==> config.mk <==
export PLATFORM = asap7
export DESIGN_NAME = timepulse_seq
export DESIGN_NICKNAME = d
export VERILOG_FILES = /design/src/rtl/timer_pkg.sv /design/src/rtl/tp_ring.sv /design/src/rtl/timepulse_seq.sv
export SDC_FILE = /design/constraint.sdc
export NUM_CORES = 1
export LEC_CHECK = 0
export ABC_AREA = 1
export BUFFER_PORTS_ARGS = -buffer_cell BUFx4_ASAP7_75t_R
export CAP_MARGIN = 5
export CORE_UTILIZATION = 50
export CORNER = BC
export DETAILED_ROUTE_END_ITERATION = 7
export PLACE_DENSITY = 0.89
export SETUP_SLACK_MARGIN = 50.0
export SYNTH_ARGS = -nofsm -noshare
export SYNTH_HDL_FRONTEND = slang
export SYNTH_SLANG_ARGS = --single-unit
==> constraint.sdc <==
# times in ps, capacitances in fF
create_clock -name SIM_CLK -period 200 [get_ports SIM_CLK]
set_input_delay 20 -clock SIM_CLK [delete_from_list [all_inputs] [get_ports SIM_CLK]]
set_output_delay 20 -clock SIM_CLK [all_outputs]
set_load 3 [all_outputs]
==> src/rtl/timer_pkg.sv <==
// timer_pkg: shared mode encodings, sequencer states and default timing constants
package timer_pkg;
  typedef enum logic [1:0] {
    MODE_RUN     = 2'b00,
    MODE_ISTOP   = 2'b01,
    MODE_STEP    = 2'b10,
    MODE_RUN_ALT = 2'b11
  } mode_e;
  typedef enum logic {
    ST_RUN  = 1'b0,
    ST_STOP = 1'b1
  } seq_st_e;
  localparam int NT_DEF     = 12;
  localparam int NPH_DEF    = 4;
  localparam int WT_PH_DEF  = 1;
  localparam int CT_PH_DEF  = 2;
  localparam int OVF_TP_DEF = 10;
endpackage

==> src/rtl/tp_ring.sv <==
// tp_ring: timepulse/phase counter with tick enable, synchronous load and end-of-timepulse wrap flag
module tp_ring
  import timer_pkg::*;
#(
  parameter int NT  = NT_DEF,
  parameter int NPH = NPH_DEF
) (
  input  logic                  clk,
  input  logic                  rst,
  input  logic                  en_i,
  input  logic                  ld_i,
  input  logic [$clog2(NT)-1:0] ld_tp_i,
  output logic [$clog2(NT)-1:0] tp_o,
  output logic [$clog2(NPH)-1:0] ph_o,
  output logic                  wrap_o
);
  localparam int TW = $clog2(NT);
  localparam int PW = $clog2(NPH);
  logic [TW-1:0] tp_q, tp_d;
  logic [PW-1:0] ph_q, ph_d;
  assign wrap_o = en_i & (ph_q == PW'(NPH-1));
  assign tp_o = tp_q;
  assign ph_o = ph_q;
  // load parks at phase 0 of the given timepulse; otherwise a tick advances the phase and wraps into the next timepulse
  always_comb begin
    ph_d = ld_i ? '0 : wrap_o ? '0 : en_i ? ph_q + 1'b1 : ph_q;
    tp_d = ld_i ? ld_tp_i : !wrap_o ? tp_q : (tp_q == TW'(NT-1)) ? '0 : tp_q + 1'b1;
  end
  // counter registers, reset to the last timepulse so the first wrap lands on timepulse 0
  always_ff @(posedge clk) begin
    if (rst) begin
      tp_q <= TW'(NT-1);
      ph_q <= '0;
    end else begin
      tp_q <= tp_d;
      ph_q <= ph_d;
    end
  end
endmodule

==> src/rtl/timepulse_seq.sv <==
// timepulse_seq: timepulse/phase sequencer with stop/step modes, GOJAM restart and overflow sampling
module timepulse_seq
  import timer_pkg::*;
#(
  parameter int NT     = NT_DEF,
  parameter int NPH    = NPH_DEF,
  parameter int WT_PH  = WT_PH_DEF,
  parameter int CT_PH  = CT_PH_DEF,
  parameter int OVF_TP = OVF_TP_DEF
) (
  input  logic                  SIM_CLK,
  input  logic                  SIM_RST,
  input  logic                  CLOCK,
  input  logic [1:0]            MODE,
  input  logic                  MSTRTP,
  input  logic                  GOJ1,
  input  logic                  WL15,
  input  logic                  WL16,
  output logic [NT-1:0]         T,
  output logic [NPH-1:0]        PHS,
  output logic [$clog2(NT)-1:0] TIDX,
  output logic                  WT,
  output logic                  CT,
  output logic                  STOP,
  output logic                  GOJAM,
  output logic                  OVF_n,
  output logic                  UNF_n
);
  localparam int TW = $clog2(NT);
  localparam int PW = $clog2(NPH);
  seq_st_e st_q, st_d;
  logic gojam_q, gojam_d, ovf_n_q, ovf_n_d, unf_n_q, unf_n_d, mstrtp_q;
  logic [TW-1:0] tp;
  logic [PW-1:0] ph;
  logic wrap, run, rise, last_tp, halt;
  mode_e mode;
  assign mode = mode_e'(MODE);
  assign run = st_q == ST_RUN;
  assign rise = MSTRTP & ~mstrtp_q;
  assign last_tp = tp == TW'(NT-1);
  assign halt = wrap & ((mode == MODE_STEP) | ((mode == MODE_ISTOP) & last_tp));
  tp_ring #(.NT(NT), .NPH(NPH)) u_ring (
    .clk    (SIM_CLK),
    .rst    (SIM_RST),
    .en_i   (run & CLOCK),
    .ld_i   (GOJ1),
    .ld_tp_i(TW'(NT-1)),
    .tp_o   (tp),
    .ph_o   (ph),
    .wrap_o (wrap)
  );
  // GOJ1 beats everything; a halting wrap stops; a stopped sequencer resumes only on an MSTRTP rise
  always_comb begin
    st_d    = GOJ1 ? ST_RUN : halt ? ST_STOP : (!run && rise) ? ST_RUN : st_q;
    gojam_d = GOJ1 | (gojam_q & ~(wrap & last_tp));
    T       = run ? NT'(1) << tp : '0;
    PHS     = run ? NPH'(1) << ph : '0;
    TIDX    = tp;
    WT      = run & CLOCK & (ph == PW'(WT_PH));
    CT      = run & CLOCK & (ph == PW'(CT_PH));
    STOP    = !run;
    GOJAM   = gojam_q;
    OVF_n   = ovf_n_q;
    UNF_n   = unf_n_q;
    ovf_n_d = (CT && tp == TW'(OVF_TP)) ? ~(~WL16 & WL15) : ovf_n_q;
    unf_n_d = (CT && tp == TW'(OVF_TP)) ? ~(WL16 & ~WL15) : unf_n_q;
  end
  // control registers; the MSTRTP history runs every cycle so edges are never missed while the oscillator idles
  always_ff @(posedge SIM_CLK) begin
    if (SIM_RST) begin
      st_q     <= ST_RUN;
      gojam_q  <= 1'b1;
      ovf_n_q  <= 1'b1;
      unf_n_q  <= 1'b1;
      mstrtp_q <= 1'b0;
    end else begin
      st_q     <= st_d;
      gojam_q  <= gojam_d;
      ovf_n_q  <= ovf_n_d;
      unf_n_q  <= unf_n_d;
      mstrtp_q <= MSTRTP;
    end
  end
endmodule
==> impl_metrics.yaml, run 1 <==
sta:
  clock.fmax_ghz: 5.80
  rsz0062_at_grt: "true"
  finalClockSkew_ps: 1.51
  finalSetupViolCount: 0
  min_period_ps: 172
  maxSlewViolCount: 0
  timing_hold_violations_final: 0
  relSlewSlack_pct: 85.4
  fin_crit_sh_pct: 86.2
  tightest_slew_ps: 46.8
  final.setup.tns_ps: 0
detailed_routing:
  m2_length_um: 107
  wl_m3_um: 172
  vias: 1038
  dr.pass1.iters: 2
  drc: 0
  dr_wl_m4_um: 18
  wire_per_inst_um: 1.59
  drt-total-wl_um: 310
  drt_iter0_markers: 3
  via_per_inst: 5.32
  ant_nets: 0
global_routing:
  grt_pass1_wl_um: 483
  grt_pass1_vias: 1036
  grt-ovfl-total: 0
  grt_max_degree: 8
  track_usage_pct: 7.82
clocking:
  cts_sinks: 11
  cts_max_level: 1
  cts_tree: "built"
  insertion_delay_ps: 30
  cts_made_buffers: 3
  root_buffer: "BUFx2"
  cts_buffer_depth: 2
  cts.clk_slew.worst_paths_ps: 16
  cts_hold_buffers: 0
min_path:
  worstHoldPathType: "in2reg"
synthesis:
  ys_types: 22
  syn_area_um2: 12.1
  synth.net_count: 111
  synthCells: 102
  ys.flop_type: "DFFHQNx1"
  ys_ff_latch: 11
  async_flop_share_pct: 0
  yosysSeqAreaShare_pct: 26.5
  synth_warnings: 1
  syn_area_per_cell_um2: 0.119
place:
  io_buffers: 34
  gp_congestion: 0.509
  dp_hpwl_um: 193
  numPlacedInstances: 166
floorplanning:
  core_um2: 22.3
  fp.dieW_um: 6.92
  dieArea_um2: 47.9
  std_cell_rows: 17
  ios: 35
  start_util_pct: 54.3
  dieHeight_um: 6.92
setup_path:
  r2r_setup_slack_ps: 46
  crit_fanout: 4
  required_ps: 180
  crit_path_end: "T[4]"
  r2r_cells: 6
  arrival_ps: 153
  startpoint_type: "flop"
  crit_path_start: "st_q$_SDFFE_PP0P_"
  crit_path_end_kind: "output port"
  r2r-end: "u_ring.tp_o[1]$_SDFFE_PP1P_"
  path_class: "reg2out"
  rr_startpoint: "u_ring.ph_o[0]$_SDFFE_PP0P_"
pwr:
  vdd_drop_max_mv: 5.19
  sw_frac_of_total_pct: 26.5
  p_int_w: 0.000124
  p_leak_nw: 17.3
  totalPowerFinal_w: 0.000168
  p_switching_w: 0.0000445
  pwr-share-comb_pct: 16.2
  pwr-share-seq_pct: 50.3
  p_clk_share_pct: 33.5
  power_density_nw_per_um2: 8430
layout:
  diodes: 0
  multi_input_area_um2: 8.03
  drive_gt1_share_pct: 68.3
  area_growth_pct: 64.6
  finalNetCount: 171
  final_cells: 195
  final-seq-area_um2: 3.28
  fillers: 87
status:
  status: "finished, final reports clean"
run:
  maxCapViolCount: 0
## cell families after synthesis
logic type / Yosys count / synth area share (%)
buf+inv: 24 / 12.5
simple gates: 53 / 47.3
compound gates: 14 / 13.7
flops: 11 / 26.5
## through the flow
stage          hold slack, ps  util (%)  setup WS [ps]  cell area [µm²]
2_1_floorplan            22.2         -           50.1             12.1
3_3_place_gp             41.1      72.0           34.0             16.1
3_5_place_dp             41.2      72.0           30.7             16.1
4_1_cts                  7.90      84.6           28.5             18.9
5_1_grt                  6.92      89.4           23.3             19.9
6_report                 8.17      89.4           27.5             19.9
## repair_timing
item                       in CTS  in global routing
resized for setup              31                 14
setup buffers                  17                  8
setup endpoints to repair      24                 31
pin swaps                       7                  3
gates cloned                    0                  0
## how the worst min path moves through the flow
stage,startpoint,to,slack (ps),depth (start not counted)
2_1_floorplan,MSTRTP,mstrtp_q$_SDFF_PP0_,22,1
5_1_grt,MSTRTP,mstrtp_q$_SDFF_PP0_,7,2
3_3_place_gp,GOJAM$_SDFF_PP1_,GOJAM$_SDFF_PP1_,41,3
6_report,MSTRTP,mstrtp_q$_SDFF_PP0_,8,2
4_1_cts,MSTRTP,mstrtp_q$_SDFF_PP0_,8,2
3_5_place_dp,GOJAM$_SDFF_PP1_,GOJAM$_SDFF_PP1_,41,3
## cell type report
type / instances / share of cell area, %
timing repair buffer: 59 / 31.6
multi-input combinational: 67 / 40.3
tap: 34 / 4.97
clock buffer: 4 / 1.46
sequential: 11 / 16.4
inverter: 20 / 5.26
## synth_stat cells (3+ instances only)
cell type  count  area, µm²
AND2x2        10      0.875
AND3x1         7      0.612
AOI21x1        4      0.467
BUFx6f         3      0.437
DFFHQNx1      11       3.21
INVx1         14      0.612
INVx2          5      0.292
NAND2x1        7      0.612
NAND2x2        5      0.729
NAND3x1        4      0.642
NOR2x1        11      0.962
NOR2x2         3      0.437
OAI21x1        7      0.816
## power groups by stage
stage | registers (W) | clock network (W) | logic (W)
6_report | 0.0000846 | 0.0000563 | 0.0000272
5_1_grt | 0.0000846 | 0.0000592 | 0.0000282
4_1_cts | 0.0000847 | 0.0000555 | 0.0000253
3_5_place_dp | 0.0000878 | 0 | 0.0000232
3_3_place_gp | 0.0000878 | 0 | 0.0000229
2_1_floorplan | 0.0000876 | 0 | 0.0000133
## layout by cell type, fill, tap and decap left out, types with 2 or more instances in the layout
master / count
BUFx3: 19
BUFx4: 18
BUFx4f: 14
INVx1: 10
INVx2: 9
NOR2x1: 8
AND2x2: 8
BUFx6f: 8
NAND2x2: 7
OAI21x1: 7
DFFHQNx1: 6
NOR2x2: 6
AND3x1: 5
NAND2x1: 5
DFFHQNx2: 5
AND2x4: 4
NAND3x1: 4
AOI21x1: 4
BUFx2: 4
AND3x4: 2
OR2x2: 2
## registers in the layout, summed over array words and instances (netlist names)
name and flops:
st_q 1, mstrtp_q 1, OVF_n 1, GOJAM 1, UNF_n 1, u_ring.tp_o 4
u_ring.ph_o 2
## routing by layer
| metal | part of all wire (%) | vias up | global-route usage [%] |
|---|---|---|---|
| M1 | - | 427 | - |
| M2 | 35 | 549 | 15.1 |
| M3 | 55 | 47 | 16.9 |
| M4 | 5.8 | 15 | 3.00 |
| M5 | 3.5 | 0 | 2.80 |
| M6 | 0 | 0 | 0 |
| M7 | 0 | - | 0 |
## worst max-delay path: stages (launching register included)
cell and delay [ps]:
DFFHQNx2 50, BUFx6f 16, AND3x4 22, AND3x1 19, BUFx4f 15
Power figures use the tool's default switching activity.
==> run 2, diff against run 1 <==
--- a/config.mk
+++ b/config.mk
@@ -11,7 +11,8 @@
 export CORE_UTILIZATION = 50
 export CORNER = BC
 export DETAILED_ROUTE_END_ITERATION = 7
-export PLACE_DENSITY = 0.89
+export PLACE_DENSITY = 0.92
+export REMOVE_ABC_BUFFERS = 1
 export SETUP_SLACK_MARGIN = 50.0
 export SYNTH_ARGS = -nofsm -noshare
 export SYNTH_HDL_FRONTEND = slang
==> run 2 against run 1 <==
Net effect:
- die area unchanged
- sequential share of layout area decreased by 0.44 points
- register-to-register slack worse by 5 ps
- utilization grew 2.9 points
- final cell count increased by 4.1%
- hold slack worse by 0.68 ps
- critical path type unchanged
- critical endpoint is now T[0]
- largest power group unchanged
==> impl_metrics.yaml, run 2 (same netlist as run 1, synthesis figures left out) <==
detailed_routing:
  vias: 1164
  m2_length_um: 115
  dr_wl_m4_um: 40
  drt-total-wl_um: 377
  ant_nets: 0
  drc: 0
  drt_iter0_markers: 1
  wl_m3_um: 209
  dr.pass1.iters: 3
  via_per_inst: 5.73
  wire_per_inst_um: 1.86
min_path:
  worstHoldPathType: "in2reg"
pwr:
  vdd_drop_max_mv: 4.26
  p_leak_nw: 18.1
  p_switching_w: 0.0000466
  p_clk_share_pct: 33.3
  pwr-share-seq_pct: 49.5
  p_int_w: 0.000125
  sw_frac_of_total_pct: 27.2
  power_density_nw_per_um2: 8330
  pwr-share-comb_pct: 17.2
layout:
  diodes: 0
  area_growth_pct: 69.9
  drive_gt1_share_pct: 68.6
  final_common_cell: "BUFx3"
  largest_register_ff_count: 4
  mostFrequentLayoutCells: "BUFx3 (25), BUFx4 (22), INVx1 (12)"
  finalNetCount: 179
global_routing:
  grt-ovfl-total: 0
  track_usage_pct: 8.01
  grt_pass1_vias: 1133
  grt_pass1_wl_um: 498
  grt_max_degree: 7
clocking:
  cts_tree: "built"
  cts_max_level: 1
  cts.clk_slew.worst_paths_ps: 17
  cts_hold_buffers: 0
  cts_made_buffers: 3
  insertion_delay_ps: 31
  root_buffer: "BUFx2"
  cts_sinks: 11
  cts_buffer_depth: 2
sta:
  rsz0062_at_grt: "true"
  timing_hold_violations_final: 0
  relSlewSlack_pct: 85.2
  final.setup.tns_ps: 0
  hold_ws_ps: 7.49
  min_period_ps: 176
  finalSetupViolCount: 0
  finalClockSkew_ps: 2.00
  maxSlewViolCount: 0
  tightest_slew_ps: 47.2
  clock.fmax_ghz: 5.68
  fin_crit_sh_pct: 88.0
floorplanning:
  start_util_pct: 54.3
  core_um2: 22.3
  ios: 35
  dieHeight_um: 6.92
  dieArea_um2: 47.9
  std_cell_rows: 17
  fp.dieW_um: 6.92
setup_path:
  critPathMaxStageDelay_ps: 51
  crit_fanout: 4
  startpoint_type: "flop"
  crit_path_end_kind: "output port"
  required_ps: 180
  arrival_ps: 156
  path_class: "reg2out"
  path_cells: "BUFx3 -> AND3x4 -> AND3x1 -> BUFx4f"
  slowest_stage: "DFFHQNx2"
status:
  status: "finished, final reports clean"
place:
  gp_congestion: 0.520
  dp_hpwl_um: 197
  io_buffers: 34
run:
  maxCapViolCount: 0
run 2: cell count changes in the layout (fill, tap and decap cells not counted), sizes merged:
| cell | delta |
|---|---|
| BUF | +7 |
| NOR3 | +1 |
run 2: repair_timing:
item,in CTS,in global routing
setup buffers,24,8
cloned,1,0
pin swaps,7,7
setup endpoints to repair,26,28
gates resized for setup,24,16
run 2: path summary, 6_finish.rpt:
path / startpoint / end / slack (ps) / cells past startpoint
setup / recovery: st_q$_SDFFE_PP0P_ / T[0] / 24 / 4
hold / removal: MSTRTP / mstrtp_q$_SDFF_PP0_ / 7 / 2
setup reg to reg: u_ring.ph_o[0]$_SDFFE_PP0P_ / GOJAM$_SDFF_PP1_ / 40 / 7
hold reg to reg: GOJAM$_SDFF_PP1_ / GOJAM$_SDFF_PP1_ / 45 / 3
run 2: power groups by stage:
stage / logic (W) / registers [W] / clock network (W)
after floorplan: 0.0000132 / 0.0000877 / 0
after global placement: 0.0000229 / 0.0000878 / 0
after detailed placement: 0.0000231 / 0.0000878 / 0
after CTS: 0.0000263 / 0.0000847 / 0.0000544
after global routing: 0.0000302 / 0.0000848 / 0.0000581
final: 0.0000296 / 0.0000848 / 0.0000571
run 2: cell type report:
cell class | instances | area (µm²)
clock buffer | 4 | 0.292
inverter | 20 | 1.04
fill | 72 | 1.72
tap | 34 | 0.991
multi-input combinational | 68 | 8.03
sequential | 11 | 3.30
timing repair buffer | 66 | 6.94
run 2: metrics by stage:
stage                     cell area [µm²]  setup slack [ps]  instances  total power, W  util [%]
after floorplan                      11.6              39.6         98        0.000101         -
after global placement               16.1              34.0        166        0.000111      72.0
after detailed placement             16.1              30.0        166        0.000111      72.0
after CTS                            19.4              28.4        195        0.000165      87.1
after global routing                 20.6              21.9        203        0.000173      92.3
final                                20.6              24.1        203        0.000171      92.3
run 2: worst max-delay path, delay by kind of cell (launching register included):
kind | cells | cell delay, ps
flip-flops | 1 | 51
AND/OR/NAND/NOR | 2 | 41
buffers and inverters | 2 | 33
run 2: routing by layer:
layer	global-route usage (%)	vias to the layer above	share of wire, %
M5	2.28	0	3.2
M3	18.1	86	55
M6	0	0	0
M2	14.7	612	31
M7	0	-	0
M1	-	445	-
M4	3.52	21	11
==> run 3, diff against run 2 <==
--- a/config.mk
+++ b/config.mk
@@ -8,10 +8,10 @@
 export ABC_AREA = 1
 export BUFFER_PORTS_ARGS = -buffer_cell BUFx4_ASAP7_75t_R
 export CAP_MARGIN = 5
-export CORE_UTILIZATION = 50
+export CORE_UTILIZATION = 38
 export CORNER = BC
 export DETAILED_ROUTE_END_ITERATION = 7
-export PLACE_DENSITY = 0.92
+export PLACE_DENSITY = 0.76
 export REMOVE_ABC_BUFFERS = 1
 export SETUP_SLACK_MARGIN = 50.0
 export SYNTH_ARGS = -nofsm -noshare
==> run 3 against run 2 <==
Net effect:
- clock skew up 0.36 ps
- hold slack better by 0.57 ps
- worst setup slack better by 7.0 ps
- largest power group unchanged
- combinational power about the same
- utilization down 23 points
- sequential cell count unchanged
- fmax up 4.1%
- count of clock-buffer cells in the layout unchanged
==> impl_metrics.yaml, run 3 (same netlist as run 1, synthesis figures left out) <==
pwr:
  p_int_w: 0.000124
  vdd_drop_max_mv: 4.43
  p_clk_share_pct: 33.3
  pwr-share-seq_pct: 49.4
  p_leak_nw: 18.0
  sw_frac_of_total_pct: 27.3
  totalPowerFinal_w: 0.000171
  power_density_nw_per_um2: 8200
  p_switching_w: 0.0000467
  pwr-share-comb_pct: 17.3
global_routing:
  grt_pass1_vias: 1061
  track_usage_pct: 6.08
  grt-ovfl-total: 0
  grt_pass1_wl_um: 458
  grt_max_degree: 7
clocking:
  insertion_delay_ps: 31
  cts.clk_slew.worst_paths_ps: 16
  cts_max_level: 1
  cts_buffer_depth: 2
  cts_tree: "built"
  cts_hold_buffers: 0
  cts_made_buffers: 3
  root_buffer: "BUFx2"
  cts_sinks: 11
sta:
  tightest_slew_ps: 47.2
  min_period_ps: 169
  setup_ws_ps: 31.0
  final.setup.tns_ps: 0
  fin_crit_sh_pct: 84.5
  finalClockSkew_ps: 2.37
  finalSetupViolCount: 0
  relSlewSlack_pct: 85.2
  timing_hold_violations_final: 0
  clock.fmax_ghz: 5.92
  rsz0062_at_grt: "true"
  maxSlewViolCount: 0
setup_path:
  cp_top_family: "flip-flops"
  crit_buf_inv: 3
  startpoint_type: "flop"
  critPathMaxStageDelay_ps: 57
  path_class: "reg2out"
  path_cells: "BUFx3 -> INVx3 -> NOR2x1 -> BUFx4"
  arrival_ps: 149
  required_ps: 180
  crit_path_start: "st_q$_SDFFE_PP0P_"
  crit_fanout: 6
  slowest_stage: "DFFHQNx2"
  rr_startpoint: "st_q$_SDFFE_PP0P_"
  r2r-end: "UNF_n$_SDFFE_PP1P_"
  r2r_setup_slack_ps: 38
  crit_path_end_kind: "output port"
  r2r_cells: 8
  path_depth: 4
layout:
  final_common_cell: "BUFx3"
  largest_register_ff_count: 4
  mostFrequentLayoutCells: "BUFx3 (20), BUFx4 (18), BUFx6f (11)"
  diodes: 0
  drive_gt1_share_pct: 69.8
  finalNetCount: 172
  area_growth_pct: 72.3
detailed_routing:
  top_layer: "M5"
  via_per_inst: 5.08
  dr.pass1.iters: 2
  wire_per_inst_um: 1.37
  dr_wl_m4_um: 21
  ant_nets: 0
  drt-total-wl_um: 276
  drc: 0
  wl_m3_um: 149
  vias: 1026
  drt_iter0_markers: 10
  m2_length_um: 93
min_path:
  hold_depth: 2
  worstHoldPathType: "in2reg"
  hp-start: "MSTRTP"
  holdPathEnd: "mstrtp_q$_SDFF_PP0_"
run:
  maxCapViolCount: 0
floorplanning:
  std_cell_rows: 20
  ios: 35
  start_util_pct: 40.0
  core_um2: 30.3
  fp.dieW_um: 7.65
  dieHeight_um: 7.65
  dieArea_um2: 58.5
place:
  dp_slack_ps: 29.5
  gp_congestion: 0.488
  io_buffers: 34
  dp_hpwl_um: 200
status:
  status: "finished, final reports clean"
run 3: cell types whose count changed in the layout (fill, tap and decap cells not counted), sizes merged:
cell / previous run / this run
BUF: 70 / 63
run 3: repair_timing:
| action | in CTS | in global routing |
|---|---|---|
| setup buffers | 22 | 3 |
| endpoints found under the setup margin | 28 | 29 |
| gates resized for setup | 38 | 13 |
| cloned | 1 | 0 |
| pin swaps | 15 | 8 |
run 3: cell type report:
type	count	area (µm²)
Timing Repair Buffer	59	6.36
Sequential cell	11	3.28
Clock buffer	4	0.292
Multi-Input combinational cell	68	8.70
Tap cell	40	1.17
Fill cell	156	9.45
Inverter	20	1.08
run 3: power groups by stage:
| stage | clock network [W] | logic, W | registers [W] |
|---|---|---|---|
| 4_1_cts | 0.0000560 | 0.0000285 | 0.0000846 |
| 2_1_floorplan | 0 | 0.0000132 | 0.0000877 |
| 6_report | 0.0000570 | 0.0000296 | 0.0000845 |
| 3_5_place_dp | 0 | 0.0000232 | 0.0000878 |
| 5_1_grt | 0.0000593 | 0.0000305 | 0.0000845 |
| 3_3_place_gp | 0 | 0.0000230 | 0.0000877 |
run 3: metal layers:
layer	global-route usage, %	up-vias
M1	-	430
M2	10.8	524
M3	13.7	52
M4	2.33	20
M5	2.60	0
M6	0	0
M7	0	-
run 3: metrics by stage:
stage / cells / area (µm²) / hold slack, ps / utilization (%)
global placement: 172 / 16.2 / 41.3 / 53.5
CTS: 199 / 19.9 / 8.19 / 65.5
global route: 202 / 20.9 / 6.54 / 68.8
finish: 202 / 20.9 / 8.06 / 68.8
detailed placement: 172 / 16.2 / 41.3 / 53.5
floorplan: 98 / 11.6 / 22.2 / -
run 3: worst max-delay path by stage:
stage / to / slack [ps]
floorplan: u_ring.tp_o[2]$_SDFFE_PP0P_ / 40
global placement: u_ring.tp_o[2]$_SDFFE_PP0P_ / 34
detailed placement: u_ring.tp_o[2]$_SDFFE_PP0P_ / 30
CTS: T[5] / 32
global route: PHS[2] / 26
finish: PHS[2] / 31
run 3: worst reg2reg max path, stage delays in order, from the launching register on:
cell      delay, ps
DFFHQNx2         56
NAND2x2          13
BUFx3            17
NOR2x2           10
BUFx6f           14
BUFx6f           11
BUFx6f           13
NAND3x2           8
NAND3x1          11
